$ cat src/rtl/ds_sinc3_decimator.sv
// Third-order CIC (sinc3) decimator turning a 1-bit delta-sigma stream back
// into unsigned PCM samples at 1/R of the bit rate (R = 2**DEC_LOG2).
// All integrator/comb arithmetic wraps modulo 2**OUT_BITS by design; the
// wrap cancels in the comb section, so nothing here may saturate.
// The result sits in a one-entry valid/ready holding register. If a new
// result arrives while the previous one is still unconsumed, the new one
// overwrites it and the sticky overrun flag is set.
module ds_sinc3_decimator #(
    parameter int DEC_LOG2 = 5,
    parameter int OUT_BITS = 3 * DEC_LOG2 + 1
) (
    input  logic                clk,
    input  logic                reset,
    input  logic                bit_in,
    input  logic                bit_valid,
    output logic [OUT_BITS-1:0] sample,
    output logic                sample_valid,
    input  logic                sample_ready,
    output logic                overrun,
    input  logic                overrun_clear
);

    localparam logic [DEC_LOG2-1:0] CNT_LAST = '1;

    logic [DEC_LOG2-1:0] cnt;
    logic [OUT_BITS-1:0] i1, i2, i3;
    logic [OUT_BITS-1:0] d1, d2, d3;
    logic [OUT_BITS-1:0] c1, c2, c3;
    logic [OUT_BITS-1:0] bit_ext;
    logic                dec_evt;

    assign bit_ext = {{(OUT_BITS-1){1'b0}}, bit_in};

    // Decimation happens on the beat that carries the R-th bit of a frame.
    assign dec_evt = bit_valid && (cnt == CNT_LAST);

    // Comb chain works on i3 as it stood before this edge's integrator update.
    always_comb begin
        c1 = i3 - d1;
        c2 = c1 - d2;
        c3 = c2 - d3;
    end

    // Integrators and beat counter advance only on consumed bits.
    always_ff @(posedge clk) begin
        if (reset) begin
            i1  <= '0;
            i2  <= '0;
            i3  <= '0;
            cnt <= '0;
        end else if (bit_valid) begin
            i1  <= i1 + bit_ext;
            i2  <= i2 + i1;
            i3  <= i3 + i2;
            cnt <= cnt + 1'b1;
        end
    end

    // Comb delay registers capture their inputs once per decimated output.
    always_ff @(posedge clk) begin
        if (reset) begin
            d1 <= '0;
            d2 <= '0;
            d3 <= '0;
        end else if (dec_evt) begin
            d1 <= i3;
            d2 <= c1;
            d3 <= c2;
        end
    end

    // Output holding register with valid/ready handshake and sticky overrun.
    always_ff @(posedge clk) begin
        if (reset) begin
            sample       <= '0;
            sample_valid <= 1'b0;
            overrun      <= 1'b0;
        end else begin
            if (dec_evt) begin
                sample       <= c3;
                sample_valid <= 1'b1;
            end else if (sample_valid && sample_ready) begin
                sample_valid <= 1'b0;
            end

            if (dec_evt && sample_valid && !sample_ready) begin
                overrun <= 1'b1;
            end else if (overrun_clear) begin
                overrun <= 1'b0;
            end
        end
    end

endmodule
$ cat config.mk
export PLATFORM = asap7
export DESIGN_NAME = ds_sinc3_decimator
export DESIGN_NICKNAME = d
export VERILOG_FILES = /design/src/rtl/ds_sinc3_decimator.sv
export SDC_FILE = /design/constraint.sdc
export NUM_CORES = 1
export LEC_CHECK = 0
export BUFFER_PORTS_ARGS = -buffer_cell BUFx2_ASAP7_75t_R
export CAP_MARGIN = 20
export CORE_MARGIN = 1.5
export CORE_UTILIZATION = 30
export CORNER = WC
export DETAILED_ROUTE_END_ITERATION = 10
export GPL_TIMING_DRIVEN = 0
export PLACE_DENSITY = 0.51
export RECOVER_POWER = 100
export SLEW_MARGIN = 40
export SYNTH_ARGS = -nofsm -noshare
export SYNTH_HDL_FRONTEND = slang
export SYNTH_SLANG_ARGS = --single-unit
$ cat constraint.sdc
# times in ps, capacitances in fF
create_clock -name clk -period 3120 [get_ports clk]
set_input_delay 312 -clock clk [delete_from_list [all_inputs] [get_ports clk]]
set_output_delay 312 -clock clk [all_outputs]
set_load 5 [all_outputs]
# Word level (Yosys, flattened, before mapping)
# Index checks and enable logic that the tools add are counted.
[word_totals] elab_cells=29 regBits=119
[classes] reduce_logical=7 n_addsub=7 eq_ne=1 muxes=4
[ops] cell="16-bit subtractor" count=3
[ops] cell="16-bit adder" count=2
[ops] cell="16-bit by 1-bit adder with 16-bit output" count=1
[ops] cell="5-bit by 1-bit adder with 5-bit output (second input constant)" count=1
[ops] cell="5-bit == test (second input constant)" count=1
[ops] cell="1-bit logical AND" count=4
[ops] cell="1-bit two-way mux" count=4
[ops] cell="2-bit nonzero test" count=2
[ops] cell="1-bit logical NOT" count=1

# Longest topological paths before layout
# Gate-level depths: netlist of the first run.
[logic_depth] depth_word=5 ltp_mapped=24

# Worst setup path before layout of the first run
# No wires, ideal clock.
[synth_path] kind="register -> register" startpoint="register i3[0]" endpoint="register sample[13]" synth_period_minus_slack_ps=1205.3 arrival_time_ps=1177.8 path_slack_ps=1914.7 path_stages_with_launch=25 required_time_ps=3092.4 path_cell_list="DFFHQNx1 > INVx1 > NOR2x1 > FAx1 > INVx1 > FAx1 > FAx1 > FAx1 > FAx1 > XNOR2x2 > AND2x2 > OA211x2 > AOI21x1 > AND4x1 > BUFx2 > AO21x1 > AO32x1 > AO32x1 > AO31x2 > MAJx2 > MAJx2 > OA221x2 > XNOR2x1 > OA211x2 > BUFx2"
[synth_via] elab_chain_cells=3
[synth_rtl] element="from (decl)" line="26" rtl="logic [OUT_BITS-1:0] i1, i2, i3;"
[synth_rtl] element="from (signal assigned)" line="54" rtl="i3 <= i3 + i2;"
[synth_rtl] element="16-bit subtractor" line="39" rtl="c1 = i3 - d1;"
[synth_rtl] element="via c1[1]" line="28" rtl="logic [OUT_BITS-1:0] c1, c2, c3;"
[synth_rtl] element="16-bit subtractor" line="40" rtl="c2 = c1 - d2;"
[synth_rtl] element="via c2[5]" line="28"
[synth_rtl] element="16-bit subtractor" line="41" rtl="c3 = c2 - d3;"
[synth_rtl] element="to (signal assigned)" line="75" rtl="sample <= '0;"
[synth_rtl] element="to (signal assigned)" line="80" rtl="sample <= c3;"
[synth_rtl] element="to (decl)" line="16" rtl="output logic [OUT_BITS-1:0] sample,"
# The timed path passes the listed nets, and every way through them passes these cells.
# A chain may end at the register's enable or synchronous reset.

# Worst setup path after layout of the first run
# Same ends and word-level chain as after synthesis.

==> flow_summary.toml, run 1 <==
[outcome]
status = "completed"

[finish]
stdcell_count = 1243
nFillCells = 2010
multiInputGateArea_sq_um = 82.6
fin_nets = 1103
drive_gt1_frac = 0.497
diodes = 0
seq_area_sq_um = 34.7
fin_area_sq_um = 143
area_growth_pct = 9.28
utilization = 0.335

[floorplan]
die_w_um = 23.9
core_area_sq_um = 428
initial_core_util = 0.307
row_count = 76
dieHeight_um = 23.9
die_area_sq_um = 571
ios = 24

[setup_path]
cp_max_fo = 5
r2r_slack_ps = 1820
reg2reg_from = "i3[0]$_SDFFE_PP0P_"
critPathTopFamily = "adder cells"
cp-end-kind = "register"
critPathArrivalTime_ps = 1406
critPathCapture = "sample[13]$_SDFFE_PP0P_"
slowest_delay_ps = 114
cp-startpoint = "i3[0]$_SDFFE_PP0P_"
reg2reg_depth = 24
rr_endpoint = "sample[13]$_SDFFE_PP0P_"
path_common_cell = "FAx1"
critPathLaunchType = "register"
cp_num_cells = 24
crit_chain = "INVx1 -> NOR2x1 -> FAx1 -> INVx1 -> FAx1 -> FAx1 -> FAx1 -> FAx1 -> XNOR2x2 -> AND2x2 -> OA211x2 -> AOI21x1 -> AND4x1 -> BUFx2 -> AO21x1 -> AO32x1 -> AO32x1 -> AO31x2 -> MAJx2 -> MAJx2 -> OA221x2 -> XNOR2x1 -> OA211x2 -> BUFx2"
crit_type = "reg -> reg"
cp_slowest_cell = "FAx1"
crit_buf_inv = 4
cp.required_ps = 3226

[synthesis]
netlist.area_leader.share = 0.265
yosysUniqueCellTypes = 45
synth_nets = 1061
seq_area_frac_synth = 0.265
synth_area_per_cell_sq_um = 0.127
synth_seq_cells = 119
synth_area_leaders = "DFFHQNx1 (26%), OA211x2 (7.1%), BUFx2 (6.8%)"
async_reset_ff_frac = 0
ys_warn_count = 1
ys.flop_type = "DFFHQNx1"
synth_top_area_cell = "DFFHQNx1"
synth_cells = 1036
syn_area_sq_um = 131

[clock_tree]
cts_tree = "done"
cts_sinks = 119
clk_pin_slew_ps = 24
numCtsBuffers = 17
hold_buffers = 0
clock_latency_ps = 126
htree_levels = 4
cts.repair.resized = 0
cts_setup_buffers = 0
clk_path_buf_depth = 2
root_buffer = "BUFx4"

[pwr]
p_total_mw = 0.108
switching_power_mw = 0.0288
power_density_mw_per_mm2 = 752
ir_drop_mv = 0.362
clkPwrFrac = 0.433
p_leak_nw = 2100
switching_share = 0.267
seq_power_share = 0.341
p_comb_frac = 0.227
internal_power_mw = 0.0769

[route]
drt-total-wl_um = 2560
final_antenna_net_count = 0
first_iter_violations = 159
drcViolationCount = 0
num_vias = 8534
wl_per_cell_um = 2.06
dr.pass1.iters = 4
vias_per_cell = 6.87

[timing]
rsz0062_at_grt = "no"
fin_crit_sh = 0.417
worst_slack_ps = 1820
min_period_ps = 1300
hold_viol = 0
tightestPinTransition_ps = 156
finClkSkew_ps = 7.58
setup_viol_count_final = 0
fmax_mhz = 769
setup_tns_ps = 0
drv_slew = 0
relSlewSlack = 0.513
hold-worst-slack_ps = 76.9

[global_route]
gr-usage-all-layers = 0.0552
grt_pass1_wl_um = 3970
overflow = 0
grt_pass1_vias = 7775
grt_max_degree = 17

[placement]
placed_cell_area_sq_um = 137
gp_congestion = 0.549
place_ws_ps = 1811
dp_hpwl_um = 1940
portBuffers = 21
dpl.cell_count = 1209

[job]
maxCapViolations = 0

[worst_hold_path]
hold_path.class = "reg -> reg"
cells in the mapped netlist (2+ instances only):
cell / number
NOR2x1: 21
AND2x2: 56
AO31x2: 9
NOR3x1: 5
OAI22x1: 5
AOI22x1: 2
OA221x2: 3
AO22x1: 5
XNOR2x1: 6
DFFHQNx1: 119
INVx2: 2
AO211x2: 4
AOI21x1: 19
AO32x1: 8
AO221x1: 7
AO21x1: 32
MAJx2: 47
INVx1: 89
FAx1: 19
BUFx3: 6
OAI21x1: 17
BUFx6f: 3
OA211x2: 80
OA21x2: 33
OR2x2: 19
OA22x2: 4
OR3x1: 40
AND4x1: 2
XOR2x2: 39
OA222x2: 2
AND3x1: 39
AOI221x1: 5
OA31x2: 4
AOI211x1: 4
NAND2x1: 93
OR4x1: 5
NAND3x1: 5
XNOR2x2: 50
BUFx2: 122
worst min path at each step:
stage,depth (start not counted),end,slack (ps),start
after floorplan,1,sample[10]$_SDFFE_PP0P_,74,sample[10]$_SDFFE_PP0P_
after global placement,1,sample[12]$_SDFFE_PP0P_,77,sample[12]$_SDFFE_PP0P_
after detailed placement,1,sample[10]$_SDFFE_PP0P_,77,sample[10]$_SDFFE_PP0P_
after CTS,1,sample[10]$_SDFFE_PP0P_,77,sample[10]$_SDFFE_PP0P_
after global routing,1,sample[10]$_SDFFE_PP0P_,80,sample[10]$_SDFFE_PP0P_
final,1,sample[10]$_SDFFE_PP0P_,77,sample[10]$_SDFFE_PP0P_
cells in the final DEF, fill, tap and decap left out, types with 6 or more instances in the layout:
cell type / count
AOI21x1: 19
NOR2x1: 21
OR3x1: 40
OA21x2: 33
XNOR2x2: 50
MAJx2: 47
BUFx3: 6
AO21x1: 32
INVx1: 89
BUFx2: 146
AO221x1: 7
OA211x2: 80
AND2x2: 56
DFFHQNx1: 119
AND3x1: 39
AO31x2: 9
XNOR2x1: 6
XOR2x2: 39
NAND2x1: 93
OR2x2: 19
FAx1: 19
BUFx10: 18
AO32x1: 8
OAI21x1: 17
cell type report:
| type | count | area share |
|---|---|---|
| well taps | 152 | 0.0309 |
| clock inverters | 8 | 0.00570 |
| multi-input cells | 695 | 0.576 |
| flip-flops and latches | 119 | 0.242 |
| repair buffers | 23 | 0.0117 |
| clock buffers | 24 | 0.0371 |
| plain buffers | 131 | 0.0683 |
| inverters | 91 | 0.0280 |
state kept, by name (all words and copies together), names as in the netlist:
name          flops
cnt               5
d1               16
d2               16
d3               16
i1               16
i2               16
i3               16
overrun           1
sample           16
sample_valid      1
metal layers:
layer  routed length (um)  vias up  global-route usage
M7                      0        -                   0
M6                      0        0                   0
M5                     26        0             0.00963
M4                    109       20              0.0125
M3                   1260      202               0.112
M2                   1170     4804               0.133
M1                      -     3508                   -
cells by family after synthesis:
logic type / synth area share
compound gates: 0.235
xor+xnor: 0.117
fa+ha+maj: 0.0766
buf+inv: 0.106
flops: 0.265
simple gates: 0.201
power by group through the flow:
stage	Combinational [mW]	Clock, mW	Sequential [mW]
6_report	0.0245	0.0466	0.0367
5_1_grt	0.0256	0.0485	0.0367
4_1_cts	0.0246	0.0472	0.0367
3_5_place_dp	0.0246	0	0.0379
3_3_place_gp	0.0245	0	0.0379
2_1_floorplan	0.0223	0	0.0379
Note: power is estimated with default switching activity, not from simulation.
==> run 2: changes to the inputs <==
Settings changed: PLACE_DENSITY 0.51 to 0.52.
Clock period 3120 ps to 1170 ps, I/O delays scaled along.
==> flow_summary.toml, run 2 (synthesized netlist as in run 1, its figures left out) <==
[clock_tree]
clock_latency_ps = 127
cts_sinks = 119
cts_tree = "done"
hold_buffers = 0
clk_path_buf_depth = 2
htree_levels = 4
numCtsBuffers = 17
root_buffer = "BUFx4"
clk_pin_slew_ps = 24

[timing]
drv_slew = 0
fin_crit_sh = 0.967
rsz0062_at_grt = "yes"
fmax_mhz = 884
relSlewSlack = 0.502
hold-worst-slack_ps = 26.1
min_period_ps = 1132
hold_viol = 0
setup_viol_count_final = 0
tightestPinTransition_ps = 159
worst_slack_ps = 38.2
finClkSkew_ps = 9.40

[finish]
area_growth_pct = 11.3
nFillCells = 2023
utilization = 0.341
final_common_cell = "BUFx2"
fin_nets = 1124
layout_common_cells = "BUFx2 (163), DFFHQNx1 (119), NAND2x1 (93), INVx1 (87), OA211x2 (80)"
fin_area_sq_um = 146
drive_gt1_frac = 0.507
diodes = 0

[route]
num_vias = 8754
vias_per_cell = 6.93
final_antenna_net_count = 0
drt-total-wl_um = 2530
drcViolationCount = 0
dr.pass1.iters = 3
wl_per_cell_um = 2.00
first_iter_violations = 176

[setup_path]
r2r_slack_ps = 38
crit_buf_inv = 6
critPathLaunchType = "register"
cp-end-kind = "register"
slowest_delay_ps = 90
critPathTopFamily = "adder cells"
crit_type = "reg -> reg"
cp_slowest_cell = "DFFHQNx1"
critPathArrivalTime_ps = 1250
path_common_cell = "FAx1"
cp.required_ps = 1289
cp_max_fo = 4

[floorplan]
dieHeight_um = 23.9
die_w_um = 23.9
initial_core_util = 0.307
die_area_sq_um = 571
ios = 24
core_area_sq_um = 428
row_count = 76

[job]
maxCapViolations = 0

[global_route]
grt_max_degree = 17
grt_pass1_wl_um = 3930
gr-usage-all-layers = 0.0542
grt_pass1_vias = 7750
overflow = 0

[outcome]
status = "completed"

[placement]
portBuffers = 21
placed_cell_area_sq_um = 137
gp_congestion = 0.544
place_ws_ps = -117
dp_hpwl_um = 1910

[worst_hold_path]
hold_path.class = "in -> reg"

[pwr]
ir_drop_mv = 0.986
power_density_mw_per_mm2 = 2060
p_leak_nw = 2160
run 2: metrics by stage:
stage / power (mW) / setup TNS (ps) / cells
3_3_place_gp: 0.163 / -599 / 1209
3_5_place_dp: 0.163 / -604 / 1209
4_1_cts: 0.303 / 0 / 1252
6_report: 0.301 / 0 / 1264
2_1_floorplan: 0.157 / -39.0 / 1036
5_1_grt: 0.310 / -11.3 / 1264
run 2: where the power goes:
part	internal, mW	switching, mW
clock	0.0954	0.0446
combinational	0.0311	0.0309
sequential	0.0963	0.000750
run 2: per-layer routing:
layer  track usage  share of wire  wire length, um
M5         0.00992          0.012               31
M3           0.110           0.49             1240
M2           0.130           0.45             1150
M6               0              0                0
M7               0              0                0
M4          0.0133          0.047              118
run 2: layout make-up:
type,instances,area (sq um),share of cell area
inverter,91,4.04,0.0277
timing repair buffer,45,3.31,0.0227
tap,152,4.43,0.0304
buffer,130,9.71,0.0665
clock buffer,27,6.49,0.0445
sequential,119,34.7,0.238
multi-input combinational,695,82.5,0.565
clock inverter,5,0.758,0.00520
run 2: path summary, 6_finish.rpt:
check	from	end	cells past startpoint
worst min register to register	sample[10]$_SDFFE_PP0P_	sample[10]$_SDFFE_PP0P_	1
worst min-delay path	overrun_clear	overrun$_SDFFE_PP0P_	4
worst max-delay path	i3[0]$_SDFFE_PP0P_	sample[11]$_SDFFE_PP0P_	25
worst max register to register	i3[0]$_SDFFE_PP0P_	sample[11]$_SDFFE_PP0P_	25
run 2: repair_timing:
item                       CTS  global route
gates resized for setup      3             2
gates cloned                 0             0
pin swaps                   13            14
setup endpoints to repair   10             6
setup buffers               12            10
run 2: tightest hold or removal path: cells and delay by family:
family	cells	cell delay, ps
compound gates	1	13
buf+inv	2	29
simple gates	1	13
==> run 3: changes to the inputs <==
Settings changed: RECOVER_POWER 100 to 50.
==> flow_summary.toml, run 3 (synthesized netlist as in run 1, its figures left out) <==
[placement]
gp_congestion = 0.544
dpl.cell_count = 1209
dp_hpwl_um = 1910
portBuffers = 21

[setup_path]
crit_type = "reg -> reg"
cp-end-kind = "register"
reg2reg_from = "i3[0]$_SDFFE_PP0P_"
reg2reg_depth = 25
cp-startpoint = "i3[0]$_SDFFE_PP0P_"
rr_endpoint = "sample[11]$_SDFFE_PP0P_"
critPathLaunchType = "register"
cp_max_fo = 4
r2r_slack_ps = 40
cp.required_ps = 1288
critPathArrivalTime_ps = 1248

[timing]
tightestPinTransition_ps = 159
fmax_mhz = 885
finClkSkew_ps = 9.68
hold_viol = 0
min_period_ps = 1130
drv_slew = 0
rsz0062_at_grt = "yes"
setup_viol_count_final = 0
setup_tns_ps = 0
relSlewSlack = 0.504
fin_crit_sh = 0.966

[global_route]
overflow = 0
gr-usage-all-layers = 0.0542
grt_pass1_wl_um = 3930
grt_pass1_vias = 7750
grt_max_degree = 17

[floorplan]
die_area_sq_um = 571
dieHeight_um = 23.9
core_area_sq_um = 428
row_count = 76
die_w_um = 23.9
ios = 24
initial_core_util = 0.307

[pwr]
power_density_mw_per_mm2 = 2070
internal_power_mw = 0.223
switching_share = 0.254
seq_power_share = 0.322
p_leak_nw = 2170
clkPwrFrac = 0.465
switching_power_mw = 0.0766
p_comb_frac = 0.213
ir_drop_mv = 0.984
p_total_mw = 0.302

[clock_tree]
cts_sinks = 119
root_buffer = "BUFx4"
numCtsBuffers = 17
clock_latency_ps = 127
htree_levels = 4
clk_path_buf_depth = 2
clk_pin_slew_ps = 25
hold_buffers = 0
cts_tree = "done"

[finish]
area_growth_pct = 11.5
drive_gt1_frac = 0.508
stdcell_count = 1264
final_common_cell = "BUFx2"
fin_nets = 1124
layout_common_cells = "BUFx2 (161), DFFHQNx1 (119), NAND2x1 (93), INVx1 (87), OA211x2 (80)"
diodes = 0

[route]
drt-total-wl_um = 2540
final_antenna_net_count = 0
first_iter_violations = 169
wl_per_cell_um = 2.01
num_vias = 8737
dr.pass1.iters = 4
vias_per_cell = 6.91
drcViolationCount = 0

[outcome]
status = "completed"

[worst_hold_path]
hold_path_startpoint = "overrun_clear"
holdPathStages = 4
whs_endpoint = "overrun$_SDFFE_PP0P_"
hold_path.class = "in -> reg"

[job]
maxCapViolations = 0
[run 3: changes by cell type in the layout (fill, tap and decap cells not counted)]
cell	change
AO21x1	-1
BUFx6f	+2
AO21x2	+1
BUFx2	-2
AND2x4	+2
OR2x4	-1
OR2x6	+1
AND2x2	-2
[run 3: per-stage QoR]
| stage | util | area (sq um) | hold WS, ps | worst slack, ps |
|---|---|---|---|---|
| after global routing | 0.342 | 146 | 17.9 | -5.33 |
| after global placement | 0.321 | 137 | 76.5 | -117 |
| final | 0.342 | 146 | 26.4 | 40.0 |
| after detailed placement | 0.321 | 137 | 77.0 | -117 |
| after floorplan | - | 131 | 74.3 | -20.2 |
| after CTS | 0.340 | 145 | 22.9 | 0.704 |
[run 3: worst max path at each step]
stage                              end  slack, ps  cells past startpoint
5_1_grt        sample[15]$_SDFFE_PP0P_         -5                     26
2_1_floorplan  sample[15]$_SDFFE_PP0P_        -20                     24
4_1_cts        sample[15]$_SDFFE_PP0P_        0.7                     26
6_report       sample[11]$_SDFFE_PP0P_         40                     25
3_3_place_gp   sample[13]$_SDFFE_PP0P_       -117                     24
3_5_place_dp   sample[13]$_SDFFE_PP0P_       -117                     24
[run 3: layout make-up]
cell class | count | area [sq um]
multi-input combinational | 695 | 82.7
buffer | 130 | 9.86
inverter | 91 | 4.04
fill | 2021 | 281
sequential | 119 | 34.7
clock buffer | 27 | 6.49
tap | 152 | 4.43
timing repair buffer | 45 | 3.31
clock inverter | 5 | 0.758
[run 3: what timing repair did]
item,4_1_cts,5_1_grt
endpoints found under the hold margin,0,0
pin swaps,13,14
setup buffers,12,10
setup endpoints to repair,10,6
resized for setup,3,2
[run 3: critical path, stage by stage, from the launching register on]
cell and delay (ps):
DFFHQNx1 90, INVx2 21, NOR2x1 23, FAx1 77
BUFx3 39, INVx2 14, FAx1 32, FAx1 58
FAx1 43, BUFx3 44, FAx1 47, XNOR2x2 71
AND2x4 32, OA211x2 49, AOI21x1 19, AND4x1 50
BUFx3 37, AO21x1 30, AO32x1 39, AO32x1 42
AO31x2 41, MAJx2 41, MAJx2 44, XNOR2x2 56
OA211x2 48, BUFx3 28
[run 3: metal layers]
layer	part of all wire	vias up	global-route usage	wire, um
M7	0	-	0	0
M6	0	0	0	0
M4	0.046	32	0.0133	118
M5	0.012	0	0.00992	30
M1	-	3548	-	-
M3	0.49	243	0.110	1240
M2	0.45	4914	0.130	1150
[run 3: power by group through the flow]
stage	Sequential (mW)	Clock, mW	Combinational [mW]
3_3_place_gp	0.101	0	0.0625
3_5_place_dp	0.101	0	0.0628
4_1_cts	0.0973	0.142	0.0637
5_1_grt	0.0973	0.146	0.0676
6_report	0.0973	0.140	0.0644
2_1_floorplan	0.100	0	0.0569
